==> config.mk <==
export PLATFORM = asap7
export DESIGN_NAME = eth_frame_pattern_matcher_flat
export DESIGN_NICKNAME = d
export VERILOG_FILES = /design/src/rtl/eth_frame_pattern_matcher_if.sv /design/src/rtl/eth_frame_pattern_matcher.sv /design/src/flat_wrapper.sv
export SDC_FILE = /design/constraint.sdc
export NUM_CORES = 1
export LEC_CHECK = 0
export BUFFER_PORTS_ARGS = -buffer_cell BUFx2_ASAP7_75t_R
export CAP_MARGIN = 20
export CELL_PAD_IN_SITES_DETAIL_PLACEMENT = 1
export CELL_PAD_IN_SITES_GLOBAL_PLACEMENT = 2
export CORE_UTILIZATION = 32
export CORNER = TC
export CTS_BUF_LIST = BUFx2_ASAP7_75t_R BUFx4_ASAP7_75t_R BUFx8_ASAP7_75t_R
export DETAILED_ROUTE_END_ITERATION = 6
export PLACE_DENSITY = 0.87
export SETUP_SLACK_MARGIN = 50.0
export SKIP_LAST_GASP = 1
export SYNTH_ARGS = -nofsm -noshare
export SYNTH_HDL_FRONTEND = slang
export SYNTH_SLANG_ARGS = --single-unit
export TNS_END_PERCENT = 100
==> constraint.sdc <==
# times in ps, capacitances in fF
create_clock -name clk -period 356 [get_ports clk]
set_input_delay 35.6 -clock clk [delete_from_list [all_inputs] [get_ports clk]]
set_output_delay 35.6 -clock clk [all_outputs]
set_load 5 [all_outputs]
==> src/rtl/eth_frame_pattern_matcher_if.sv <==
// rtl/eth_frame_pattern_matcher_if.sv - frame stream, pattern-memory read port and verdict bundle
//
// Groups the signals exchanged between the pattern matcher and its
// surroundings. The matcher connects through the slave modport; the frame
// source / pattern memory / verdict consumer side uses the master modport.
//
// Signals:
//   s_axis_tdata  [7:0]         frame byte
//   s_axis_tvalid               byte valid (gaps allowed, no backpressure)
//   s_axis_tlast                last byte of frame
//   s_axis_tuser                frame error, meaningful only with tlast
//   mem_pb_addr   [10:0]        pattern word address (matcher -> memory)
//   mem_pb_rdata  [C_AXI_WIDTH] pattern word, one clock after its address
//   match_valid                 one-cycle verdict strobe
//   match                       verdict, qualified by match_valid

interface eth_frame_pattern_matcher_if #(
  parameter int C_AXI_WIDTH = 32
);

  logic [7:0]             s_axis_tdata;
  logic                   s_axis_tvalid;
  logic                   s_axis_tlast;
  logic                   s_axis_tuser;
  logic [10:0]            mem_pb_addr;
  logic [C_AXI_WIDTH-1:0] mem_pb_rdata;
  logic                   match_valid;
  logic                   match;

  modport master (
    output s_axis_tdata,
    output s_axis_tvalid,
    output s_axis_tlast,
    output s_axis_tuser,
    output mem_pb_rdata,
    input  mem_pb_addr,
    input  match_valid,
    input  match
  );

  modport slave (
    input  s_axis_tdata,
    input  s_axis_tvalid,
    input  s_axis_tlast,
    input  s_axis_tuser,
    input  mem_pb_rdata,
    output mem_pb_addr,
    output match_valid,
    output match
  );

endinterface

==> src/rtl/eth_frame_pattern_matcher.sv <==
// rtl/eth_frame_pattern_matcher.sv - masked byte comparator walking the pattern memory per frame
//
// Walks the pattern memory in step with an incoming Ethernet frame and
// compares each frame byte k against pattern word k under a per-byte mask,
// producing one match/no-match verdict per frame. Runs entirely in the
// pattern memory read-port clock domain.
//
// Pattern word layout: [7:0] data, [15:8] mask (1 = compare bit),
// [16] end marker (byte k is the final pattern byte), upper bits ignored.
//
// Ports:
//   clk     in   read-port clock (same net as mem_pb_clk)
//   rst     in   synchronous active-high reset
//   enable  in   detection enable, sampled on the first beat of a frame
//   bus     slave modport of eth_frame_pattern_matcher_if:
//             s_axis_tdata/tvalid/tlast/tuser in, mem_pb_rdata in,
//             mem_pb_addr out, match_valid out, match out
//
// Build option ETH_FRAME_MATCHER_EARLY_EN: when defined, entering HIT
// reports match=1 immediately instead of waiting for tlast, and a frame
// already reported gives no second strobe at tlast.

module eth_frame_pattern_matcher #(
  parameter int C_AXI_WIDTH = 32
) (
  input  logic                       clk,
  input  logic                       rst,
  input  logic                       enable,
  eth_frame_pattern_matcher_if.slave bus
);

  localparam logic [10:0] IDX_MAX = 11'd2047;

  typedef enum logic [1:0] {
    IDLE,
    COMPARE,
    HIT,
    MISS
  } state_t;

  // Stage 0: byte index, doubles as the pattern memory address.
  logic [10:0] idx;

  // Stage 1: the accepted beat, aligned with the pattern word it addressed.
  logic        st_valid;
  logic [7:0]  st_byte;
  logic        st_first;
  logic        st_last;
  logic        st_user;
  logic        st_enable;
  logic        st_sat;

  // Pattern word fields.
  logic [C_AXI_WIDTH-1:0] rdata;
  logic [7:0]             pat_data;
  logic [7:0]             pat_mask;
  logic                   pat_end;
  logic                   byte_ok;

  state_t state;
  state_t cmp_next;
  state_t step_next;

  logic match_valid_q;
  logic match_q;

  assign rdata    = bus.mem_pb_rdata;
  assign pat_data = rdata[7:0];
  assign pat_mask = rdata[15:8];
  assign pat_end  = rdata[16];

  generate
    if (C_AXI_WIDTH > 17) begin : g_rdata_hi
      logic unused_rdata_hi;
      assign unused_rdata_hi = ^rdata[C_AXI_WIDTH-1:17];
    end
  endgenerate

  assign bus.mem_pb_addr = idx;
  assign bus.match_valid = match_valid_q;
  assign bus.match       = match_q;

  // Stage 0 -> stage 1. The index saturates so that arbitrarily long frames
  // keep re-reading the last pattern word rather than wrapping to word 0.
  always_ff @(posedge clk) begin
    if (rst) begin
      idx       <= '0;
      st_valid  <= 1'b0;
      st_byte   <= '0;
      st_first  <= 1'b0;
      st_last   <= 1'b0;
      st_user   <= 1'b0;
      st_enable <= 1'b0;
      st_sat    <= 1'b0;
    end else begin
      st_valid <= bus.s_axis_tvalid;
      if (bus.s_axis_tvalid) begin
        st_byte   <= bus.s_axis_tdata;
        st_last   <= bus.s_axis_tlast;
        st_user   <= bus.s_axis_tuser;
        st_enable <= enable;
        // idx is only 0 on a frame's first beat: it returns to 0 after tlast
        // or reset and never wraps.
        st_first  <= (idx == '0);
        st_sat    <= (idx == IDX_MAX);
        if (bus.s_axis_tlast) begin
          idx <= '0;
        end else if (idx != IDX_MAX) begin
          idx <= idx + 11'd1;
        end
      end
    end
  end

  // Stage 1 byte comparison against the word addressed one clock earlier.
  assign byte_ok = ((st_byte ^ pat_data) & pat_mask) == 8'h00;

  // Outcome of one comparison step while armed. A matching byte at the
  // saturated index without a marker can never be followed by the marker,
  // so it is a miss.
  always_comb begin
    cmp_next = COMPARE;
    if (!byte_ok) begin
      cmp_next = MISS;
    end else if (pat_end) begin
      cmp_next = HIT;
    end else if (st_sat) begin
      cmp_next = MISS;
    end
  end

  // State after the staged beat. IDLE only arms on a first beat, so a
  // single-byte frame gets its full comparison in the same step.
  always_comb begin
    step_next = state;
    case (state)
      IDLE: begin
        if (st_first) begin
          step_next = st_enable ? cmp_next : MISS;
        end
      end
      COMPARE: step_next = cmp_next;
      default: step_next = state;
    endcase
  end

`ifdef ETH_FRAME_MATCHER_EARLY_EN
  // The early verdict is always a match, so the frame error is not used.
  logic unused_st_user;
  assign unused_st_user = st_user;
`endif

  // Verdict FSM with registered strobe/verdict.
  always_ff @(posedge clk) begin
    if (rst) begin
      state         <= IDLE;
      match_valid_q <= 1'b0;
      match_q       <= 1'b0;
    end else begin
      match_valid_q <= 1'b0;
      if (st_valid) begin
        if (st_last) begin
          state <= IDLE;
`ifdef ETH_FRAME_MATCHER_EARLY_EN
          // Being in HIT already means the frame was reported on entry.
          if (state != HIT) begin
            match_valid_q <= 1'b1;
            match_q       <= (step_next == HIT);
          end
`else
          match_valid_q <= 1'b1;
          match_q       <= (step_next == HIT) && !st_user;
`endif
        end else begin
          state <= step_next;
`ifdef ETH_FRAME_MATCHER_EARLY_EN
          if ((step_next == HIT) && (state != HIT)) begin
            match_valid_q <= 1'b1;
            match_q       <= 1'b1;
          end
`endif
        end
      end
    end
  end

endmodule
==> src/flat_wrapper.sv <==
// flat-port wrapper written by rule: the top's interface ports become plain ports
module eth_frame_pattern_matcher_flat 
#(
  parameter int C_AXI_WIDTH = 32
)
  (clk, rst, enable, bus_s_axis_tdata, bus_s_axis_tvalid, bus_s_axis_tlast, bus_s_axis_tuser, bus_mem_pb_rdata, bus_mem_pb_addr, bus_match_valid, bus_match);
  eth_frame_pattern_matcher_if #(.C_AXI_WIDTH(C_AXI_WIDTH)) bus_i ();
  input  logic clk;
  input  logic rst;
  input  logic enable;
  input wire logic [$bits(bus_i.s_axis_tdata)-1:0] bus_s_axis_tdata;
  input wire logic [$bits(bus_i.s_axis_tvalid)-1:0] bus_s_axis_tvalid;
  input wire logic [$bits(bus_i.s_axis_tlast)-1:0] bus_s_axis_tlast;
  input wire logic [$bits(bus_i.s_axis_tuser)-1:0] bus_s_axis_tuser;
  input wire logic [$bits(bus_i.mem_pb_rdata)-1:0] bus_mem_pb_rdata;
  output wire logic [$bits(bus_i.mem_pb_addr)-1:0] bus_mem_pb_addr;
  output wire logic [$bits(bus_i.match_valid)-1:0] bus_match_valid;
  output wire logic [$bits(bus_i.match)-1:0] bus_match;
  assign bus_i.s_axis_tdata = bus_s_axis_tdata;
  assign bus_i.s_axis_tvalid = bus_s_axis_tvalid;
  assign bus_i.s_axis_tlast = bus_s_axis_tlast;
  assign bus_i.s_axis_tuser = bus_s_axis_tuser;
  assign bus_i.mem_pb_rdata = bus_mem_pb_rdata;
  assign bus_mem_pb_addr = bus_i.mem_pb_addr;
  assign bus_match_valid = bus_i.match_valid;
  assign bus_match = bus_i.match;
  eth_frame_pattern_matcher #(.C_AXI_WIDTH(C_AXI_WIDTH)) u_core (.clk(clk), .rst(rst), .enable(enable), .bus(bus_i));
endmodule
# After elaboration in Yosys (flattened, before gate mapping)
# Index checks and enable logic that the tools add are counted.
# word_totals
reg_bits	29
inputBits	46
elab_cells	38
# classes
n_addsub	1
n_eq_ne	4
n_mux	10
bitwise_logic	3
reduce_logical	9
# ops
operator	n
$mux W11	2
$mux W2	6
$add A11 B1 Y11 const B	1
$eq A11 B11 Y1 const B	1
$logic_not A11 Y1	1
$ne A11 B11 Y1 const B	1
$and A8 B8 Y8	1
$logic_not A8 Y1	1
$xor A8 B8 Y8	1
$pmux W2 S2	1
$reduce_and A2 Y1	2
$eq A2 B1 Y1 const B	1
$eq A2 B2 Y1 const B	1
$logic_not A2 Y1	1
$reduce_bool A2 Y1	1
$reduce_or A2 Y1	1
$logic_and A1 B1 Y1	1
$logic_not A1 Y1	1
$mux W1	1
$not A1 Y1	1

# Longest topological paths before layout
# Gate-level depths: netlist of the first run.
# logic_depth
depth_word	9
mapped_depth	6
mapped_depth_nobuf	5

# Least setup slack after synthesis of the first run
# No wires, ideal clock.
# synth_timing
kind	reg-to-reg
from	register u_core.idx[1], in the netlist u_core.bus.mem_pb_addr[1]
to	register u_core.idx[9], in the netlist u_core.bus.mem_pb_addr[9]
setup_ps	6.8
t_arrival_ps	267.7
required_ps	349.2
path_slack_ps	81.5
path_stages_with_launch	6
synth_period_minus_slack_ps	274.5
path_cell_list	DFFHQNx1 > OR5x1 > OR2x2 > OR4x1 > OR3x1 > OA211x2
# synth_between
elab_chain_len	3
elab_cells_between_ends	6
cone_classes	add/sub: 1; eq/ne: 1; mux: 2; reduce/logical: 2
# synth_rtl
element	line	source
from (decl)	eth_frame_pattern_matcher.sv:42	logic [10:0] idx;
from (signal assigned)	eth_frame_pattern_matcher.sv:109	idx <= idx + 11'd1;
$add A11 B1 Y11 or $ne A11 B11 Y1 (tied branches)	eth_frame_pattern_matcher.sv:109, eth_frame_pattern_matcher.sv:108	
$mux W11 or $reduce_bool A2 Y1 (tied branches)	-	
$mux W11 or $reduce_and A2 Y1 (tied branches)	-	
# Several ways; a longest one is shown, not always the timed one. The select of a mux whose other input is x is not followed.
# A chain may end at the register's enable or synchronous reset.

# Worst setup path after layout of the first run
# layout_timing
from	register u_core.idx[3], in the netlist u_core.bus.mem_pb_addr[3]
to	register u_core.idx[9], in the netlist u_core.bus.mem_pb_addr[9]
# The elaborated chain is that of the path after synthesis.

==> results of run 1 <==
stage by stage:
step / utilization / power [W] / std cells
floorplan: - / 0.000133 / 171
global placement: 0.394 / 0.000141 / 268
detailed placement: 0.394 / 0.000142 / 268
CTS: 0.403 / 0.000194 / 276
global route: 0.403 / 0.000199 / 276
finish: 0.403 / 0.000193 / 276
cells in the final DEF (no fill, tap or decap), drive strengths merged:
master	n
AND4	7
OR4	12
BUF	53
NOR2	5
OA21	5
AND3	3
AOI221	1
INV	28
AO33	1
AO22	4
OA211	16
OAI21	4
AOI21	1
XNOR2	9
DFFHQN	29
OR3	10
OR5	2
OR2	4
AO32	3
NAND2	11
AND5	2
AND2	5
AO21	1
cells by family (layout without fill, tap and decap cells):
family,count (synthesis),after routing,share of synthesized area
buf+inv,36,81,0.0833
simple gates,61,61,0.264
xor+xnor,9,9,0.0665
compound gates,36,36,0.197
flops,29,29,0.390
layout make-up:
class	instances	area (um^2)	share of cell area
repair buffers	45	3.31	0.124
clock buffers	8	0.583	0.0218
multi-input cells	106	11.4	0.428
well taps	60	1.75	0.0654
flip-flops and latches	29	8.46	0.316
inverters	28	1.22	0.0458
power groups by stage:
stage,combinational (W),sequential (W),clock [W]
after floorplan,0.0000253,0.000107,0
after global placement,0.0000336,0.000108,0
after detailed placement,0.0000339,0.000108,0
after CTS,0.0000340,0.000104,0.0000563
after global routing,0.0000354,0.000104,0.0000597
final,0.0000337,0.000104,0.0000555
routing by layer:
layer  share of wire  wire length, um  vias up  track usage
M1                 -                -      694            -
M2              0.40              180      877        0.117
M3              0.44              200       75        0.104
M4             0.095               43       25       0.0292
M5             0.058               26        0       0.0309
M6                 0                0        0            0
M7                 0                0        -            0
worst paths after layout:
path	startpoint	end	slack, ps	cells past startpoint
min reg2reg	u_core.st_last	u_core.bus.match_valid	60	2
max	u_core.bus.mem_pb_addr[3]	u_core.bus.mem_pb_addr[9]	64	5
min	bus_s_axis_tlast	u_core.bus.mem_pb_addr[10]	11	2
max reg2reg	u_core.bus.mem_pb_addr[3]	u_core.bus.mem_pb_addr[9]	64	5
==> results.md, run 1 <==
- Cell area after synthesis: 21.7 um^2
- Root Buffer Master: BUFx2_ASAP7_75t_R
- Power per unit of standard cell area: 7200 nW/um^2
- Synth Area per Inst: 0.127 um^2
- Async SR Flop Fraction: 0
- Final setup violation count: 0
- Core Box Area: 66.5 um^2
- Detailed-router iteration count before antenna repair: 2
- Count of hold buffers inserted by post-cts repair: 0
- Post_cts resized: 0
- Largest delay share family, worst path: simple AND/OR/NAND/NOR gates
- Worst hold slack after final layout: 11.2 ps
- GRT overflow: 0
- I/O pin count: 59
- Worst Max-Slew Pin Slew: 99.3 ps
- Gp weighted congestion: 0.506
- Area of the die: 105 um^2
- Max Cap Violations: 0
- Critical path start-end classification: register to register
- Number of port buffers: 43
- CTS tree: done
- Synthesized netlist net count: 217
- Worst min-delay path class: input pin to register
- Max FFs per register: 11
- Via density: 6.05
- Cell with the biggest individual delay on the critical path: DFFHQNx1_ASAP7_75t_R
- Critical path arrival: 339 ps
- Synth-to-layout area growth: 23.3%
- Sw Share: 0.265
- Die Ht: 10.2 um
- Min setup slack post-route: 63.5 ps
- Number of levels the H-tree was split into: 2
- Leading cell types by total area after synthesis: DFFHQNx1_ASAP7_75t_R (39%), OA211x2_ASAP7_75t_R (8.6%), XNOR2x2_ASAP7_75t_R (6.6%)
- Fin area: 26.8 um^2
- Total buffers and inverters traversed by the critical path: 0
- Nets: 261
- Comb power frac: 0.175
- Global-route wire length before repair: 732 um
- Top-area cell type share of the netlist area: 0.390
- Delay contributed by the slowest stage of the critical path: 73 ps
- Post-synthesis sequential area ratio: 0.390
- Number of vias in the routed layout: 1671
- Number of global-route vias before repair: 1721
- Fmax achieved: 3.42 GHz
- Clock insertion delay at the later pin of the skew report: 50 ps
- Largest net degree at the start of global routing: 22
- Clock-pin slew of the registers on the worst-case setup and hold paths: 28 ps
- Setup slack after placement: 68.0 ps
- Critical path required time: 403 ps
- Cts bufs inserted: 5
- Synth unique cells: 23
- Top flip-flop cell by instance count after synthesis: DFFHQNx1_ASAP7_75t_R
- Max Clock Skew: 3.52 ps
- Sinks on the clock net: 29
- Fin. max-slew vios: 0
- Period utilization: 0.822
- Switching power of the nets: 0.0000511 W
- Shortest period the worst path allows: 292 ps
- X dimension of the die: 10.2 um
- Remaining design rule violation count: 0
- Final hold violations: 0
- Cell Area, Placed: 26.2 um^2
- Post-detailed-route wirelength per cell: 1.63 um
- Antenna cells: 0
- Clock Power Share: 0.288
- Setup crit end kind: register
- Global router's overall resource usage: 0.0570
- CP startpoint kind: register
- Sequence of cells on the critical path: OR5x1 -> OR2x2 -> OR4x1 -> OR3x1 -> OA211x2
- Sequential cell fraction of total power: 0.537
- Initial core utilization: 0.327
- Iteration-0 DRC count of the detailed router: 13
- Worst vdd ir: 1.59 mV
- Buffers inserted during post-CTS setup optimization: 0
- Largest fanout on the critical path: 7
- Internal power of the cells: 0.000142 W
- Synthesized flop and latch total: 29
- Sum Neg Setup Slack: 0 ps
- Run status: finished clean
- Leading cell type by number of instances after synthesis: DFFHQNx1_ASAP7_75t_R
- Leading cell types by count after synthesis: DFFHQNx1_ASAP7_75t_R (29), INVx1_ASAP7_75t_R (28), OA211x2_ASAP7_75t_R (16), OR4x1_ASAP7_75t_R (12), NAND2x1_ASAP7_75t_R (11)
- Total wire length: 451 um
- Filler Cell Count: 420
- Leakage: 22.3 nW
- RSZ-0062 raised after global routing: false
- Synthesized instance count: 171
- Synthesis warning total: 1
- Rel. slew slack: 0.690
- Routed Antenna Nets: 0
- Row count: 30
- Clock tree buffer depth: 2
- Half-perimeter wire length of the detailed placement result: 343 um
- Area leader, netlist: DFFHQNx1_ASAP7_75t_R
- Share of final-layout standard cells stronger than drive strength 1: 0.431
(Power assumes the default switching activity.)
==> run 2: changes to the inputs <==
--- a/config.mk
+++ b/config.mk
@@ -5,15 +5,16 @@
 export SDC_FILE = /design/constraint.sdc
 export NUM_CORES = 1
 export LEC_CHECK = 0
+export ABC_AREA = 1
 export BUFFER_PORTS_ARGS = -buffer_cell BUFx2_ASAP7_75t_R
 export CAP_MARGIN = 20
 export CELL_PAD_IN_SITES_DETAIL_PLACEMENT = 1
 export CELL_PAD_IN_SITES_GLOBAL_PLACEMENT = 2
-export CORE_UTILIZATION = 32
+export CORE_UTILIZATION = 30
 export CORNER = TC
 export CTS_BUF_LIST = BUFx2_ASAP7_75t_R BUFx4_ASAP7_75t_R BUFx8_ASAP7_75t_R
 export DETAILED_ROUTE_END_ITERATION = 6
-export PLACE_DENSITY = 0.87
+export PLACE_DENSITY = 0.83
 export SETUP_SLACK_MARGIN = 50.0
 export SKIP_LAST_GASP = 1
 export SYNTH_ARGS = -nofsm -noshare
==> constraint.sdc (replaced) <==
# times in ps, capacitances in fF
create_clock -name clk -period 250 [get_ports clk]
set_input_delay 25 -clock clk [delete_from_list [all_inputs] [get_ports clk]]
set_output_delay 25 -clock clk [all_outputs]
set_load 5 [all_outputs]
==> results.md, run 2 <==
- Total wire length: 605 um (+34%)
- Critical path start-end classification: register to register
- Clock insertion delay at the later pin of the skew report: 51 ps (about the same)
- Sequential cell fraction of total power: 0.476 (-0.061)
- Most frequent standard cell in the layout excluding fill and tap cells: BUFx2_ASAP7_75t_R
- Post-detailed-route wirelength per cell: 1.55 um (-5.3%)
- Leading cell types by count after synthesis: INVx1_ASAP7_75t_R (37), DFFHQNx1_ASAP7_75t_R (29), OAI21x1_ASAP7_75t_R (29), NOR2x1_ASAP7_75t_R (25), OA21x2_ASAP7_75t_R (21)
- Row count: 34 (+13%)
- Rel. slew slack: 0.677 (-0.0129)
- Final hold violations: 0 (unchanged)
- Antenna cells: 0 (unchanged)
- Leading cell type by number of instances after synthesis: INVx1_ASAP7_75t_R
- Worst vdd ir: 1.70 mV (+7.0%)
- Switching power of the nets: 0.0000942 W (+84%)
- Final setup violation count: 0 (unchanged)
- Power per unit of standard cell area: 8120 nW/um^2 (+13%)
- Half-perimeter wire length of the detailed placement result: 438 um (+28%)
- Leakage: 37.7 nW (+69%)
- GRT overflow: 0 (unchanged)
- Root Buffer Master: BUFx2_ASAP7_75t_R
- Filler Cell Count: 597 (+42%)
- Global-route wire length before repair: 981 um (+34%)
- Top flip-flop cell by instance count after synthesis: DFFHQNx1_ASAP7_75t_R
- Top-area cell type share of the netlist area: 0.314 (-0.0760)
- Most Frequent Cell on Critical Path: OAI21x1_ASAP7_75t_R
- Number of port buffers: 43 (unchanged)
- Initial core utilization: 0.311 (-0.0156)
- Clock tree buffer depth: 2 (unchanged)
- Internal power of the cells: 0.000213 W (+50%)
- Run status: finished clean
- Clock-pin slew of the registers on the worst-case setup and hold paths: 30 ps (about the same)
- I/O pin count: 59 (unchanged)
- Routed Antenna Nets: 0 (unchanged)
- Max FFs per register: 11 (unchanged)
- CP startpoint kind: register
- Total buffers and inverters traversed by the critical path: 2 (+2)
- Max Cap Violations: 0 (unchanged)
- Sum Neg Setup Slack: 0 ps (unchanged)
- Cell area after synthesis: 27.0 um^2 (+24%)
- Synthesized instance count: 226 (+32%)
- Largest fanout on the critical path: 5 (-2)
- Length in cells of the worst reg-to-reg path: 9 (+4)
- X dimension of the die: 11.5 um (+12%)
- Via density: 5.48 (-9.4%)
- Synthesized netlist net count: 272 (+25%)
- Gp weighted congestion: 0.530 (+4.7%)
- Largest net degree at the start of global routing: 15 (-32%)
- Share of final-layout standard cells stronger than drive strength 1: 0.520 (+0.0896)
- Iteration-0 DRC count of the detailed router: 24 (+11)
- Shortest period the worst path allows: 247 ps (-45.6 ps)
- CTS tree: done
- Fin. max-slew vios: 0 (unchanged)
- Post-synthesis sequential area ratio: 0.314 (-0.0760)
- Number of vias in the routed layout: 2144 (+28%)
- Synthesis warning total: 1 (unchanged)
- Fin area: 37.8 um^2 (+41%)
- Area of the die: 132 um^2 (+26%)
- Detailed-router iteration count before antenna repair: 3 (+1)
- RSZ-0062 raised after global routing: true
- Clock Power Share: 0.260 (-0.028)
- Synthesized flop and latch total: 29 (unchanged)
- Busiest layer in global routing: M2
- Comb power frac: 0.264 (+0.089)
- Largest delay share family, worst path: simple AND/OR/NAND/NOR gates
- Worst Max-Slew Pin Slew: 103 ps (+4.14 ps)
- Sequence of cells on the critical path: NOR2x2 -> NAND2x2 -> NOR3x2 -> NAND3x2 -> OAI21x1 -> BUFx6f -> INVx8 -> OAI21x1 -> AOI21x1
- Number of placed cells counting well taps: 345 (+29%)
- Global router's overall resource usage: 0.0570 (about the same)
- Sinks on the clock net: 29 (unchanged)
- Setup crit end kind: register
- M2 usage in global routing: 0.123 (+0.00625)
- Max Clock Skew: 4.58 ps (+1.06 ps)
- Critical path arrival: 283 ps (-57 ps)
- Remaining design rule violation count: 0 (unchanged)
- Synth unique cells: 29 (+26%)
- Worst min-delay path class: input pin to register
- Leading cell types by total area after synthesis: DFFHQNx1_ASAP7_75t_R (31%), OAI21x1_ASAP7_75t_R (13%), NOR2x1_ASAP7_75t_R (8.1%)
- Core Box Area: 86.8 um^2 (+30%)
- Reg-to-reg slack, setup: 3 ps (-60 ps)
- Number of global-route vias before repair: 2148 (+25%)
- Delay contributed by the slowest stage of the critical path: 68 ps (-5 ps)
- WHS Path Cells: 2 (unchanged)
- Critical path required time: 286 ps (-117 ps)
- M4 capacity usage during global routing: 0.0216 (-0.00761)
- M3 Usage GRT: 0.116 (+0.0118)
- Nets: 368 (+41%)
- Finished Core Util: 0.436 (+0.0333)
- Fmax achieved: 4.05 GHz (+18%)
- Number of levels the H-tree was split into: 2 (unchanged)
- Cell Area, Placed: 32.8 um^2 (+25%)
- Commonest non-fill, non-tap cells in the layout: BUFx2_ASAP7_75t_R (53), BUFx3_ASAP7_75t_R (38), OAI21x1_ASAP7_75t_R (29), DFFHQNx1_ASAP7_75t_R (29), NOR2x1_ASAP7_75t_R (24)
- Period utilization: 0.987 (+0.166)
- Filler-free cell count of the finished design: 391 (+42%)
- Die Ht: 11.5 um (+12%)
- Async SR Flop Fraction: 0 (unchanged)
- Cell with the biggest individual delay on the critical path: DFFHQNx1_ASAP7_75t_R
- Synth-to-layout area growth: 40.2%
- Number of stages on the worst setup path: 9 (+4)
- Area leader, netlist: DFFHQNx1_ASAP7_75t_R
- Sw Share: 0.307 (+0.0414)
- Cts bufs inserted: 5 (unchanged)
- Synth Area per Inst: 0.119 um^2 (-6.0%)
run 2: changes by cell type after synthesis, sizes merged, moves of 7 or more:
| cell | change |
|---|---|
| AND2 | +13 |
| NOR2 | +21 |
| AOI21 | +13 |
| OA211 | -16 |
| OA21 | +16 |
| OR4 | -11 |
| OAI21 | +25 |
| XNOR2 | -9 |
| AND4 | -7 |
| INV | +12 |
run 2: cells by family (layout without fill, tap and decap cells):
group,count (synthesis),count (layout),share of synthesized area
simple gates,79,79,0.296
compound gates,71,71,0.296
buf+inv,46,143,0.0892
flops,29,29,0.314
xor+xnor,1,1,0.00595
run 2: layer usage:
metal  vias to the layer above  routed length (um)
M7                           -                   0
M6                           0                   0
M5                           0                  20
M4                          26                  39
M3                          78                 297
M2                        1123                 249
M1                         917                   -
run 2: stage by stage:
step	worst slack, ps	total power, W	hold slack (ps)
final	3.13	0.000307	4.31
after global routing	-7.93	0.000317	3.02
after CTS	6.02	0.000308	3.12
after detailed placement	-8.29	0.000224	52.5
after global placement	-8.12	0.000224	52.1
after floorplan	-25.1	0.000206	35.7
run 2: worst paths after layout:
| kind | startpoint | end |
|---|---|---|
| max | u_core.bus.mem_pb_addr[0] | u_core.bus.mem_pb_addr[3] |
| min | rst | u_core.st_first |
| max reg2reg | u_core.bus.mem_pb_addr[0] | u_core.bus.mem_pb_addr[3] |
| min reg2reg | u_core.bus.mem_pb_addr[9] | u_core.bus.mem_pb_addr[9] |
run 2: repair_timing:
action | in CTS | in global routing
gates resized for setup | 33 | 23
setup buffers | 14 | 13
setup endpoints to repair | 22 | 26
pin swaps | 12 | 10
gates cloned | 1 | 0
hold endpoints to repair | 10 | 0
hold buffers | 10 | 0
run 2: final cells by class:
class                           count  area (um^2)  area share
Multi-Input combinational cell    151         16.2       0.429
Sequential cell                    29         8.46       0.224
Timing Repair Buffer               94         8.21       0.217
Inverter                           40         2.25      0.0594
Tap cell                           68         1.98      0.0524
Clock buffer                        8        0.583      0.0154
Timing Repair inverter              1        0.117     0.00308
run 2: worst reg2reg max path, stage delays in order, from the launching register on:
cell and delay, ps:
DFFHQNx1_ASAP7_75t_R 68, NOR2x2_ASAP7_75t_R 20, NAND2x2_ASAP7_75t_R 19, NOR3x2_ASAP7_75t_R 19, NAND3x2_ASAP7_75t_R 18, OAI21x1_ASAP7_75t_R 21
BUFx6f_ASAP7_75t_R 31, INVx8_ASAP7_75t_R 11, OAI21x1_ASAP7_75t_R 11, AOI21x1_ASAP7_75t_R 13
run 2: power by group through the flow:
stage           Clock, W  Sequential (W)  Combinational (W)
2_1_floorplan          0        0.000152          0.0000544
3_3_place_gp           0        0.000152          0.0000717
3_5_place_dp           0        0.000152          0.0000721
4_1_cts        0.0000814        0.000146          0.0000809
5_1_grt        0.0000853        0.000147          0.0000851
6_report       0.0000799        0.000146          0.0000811
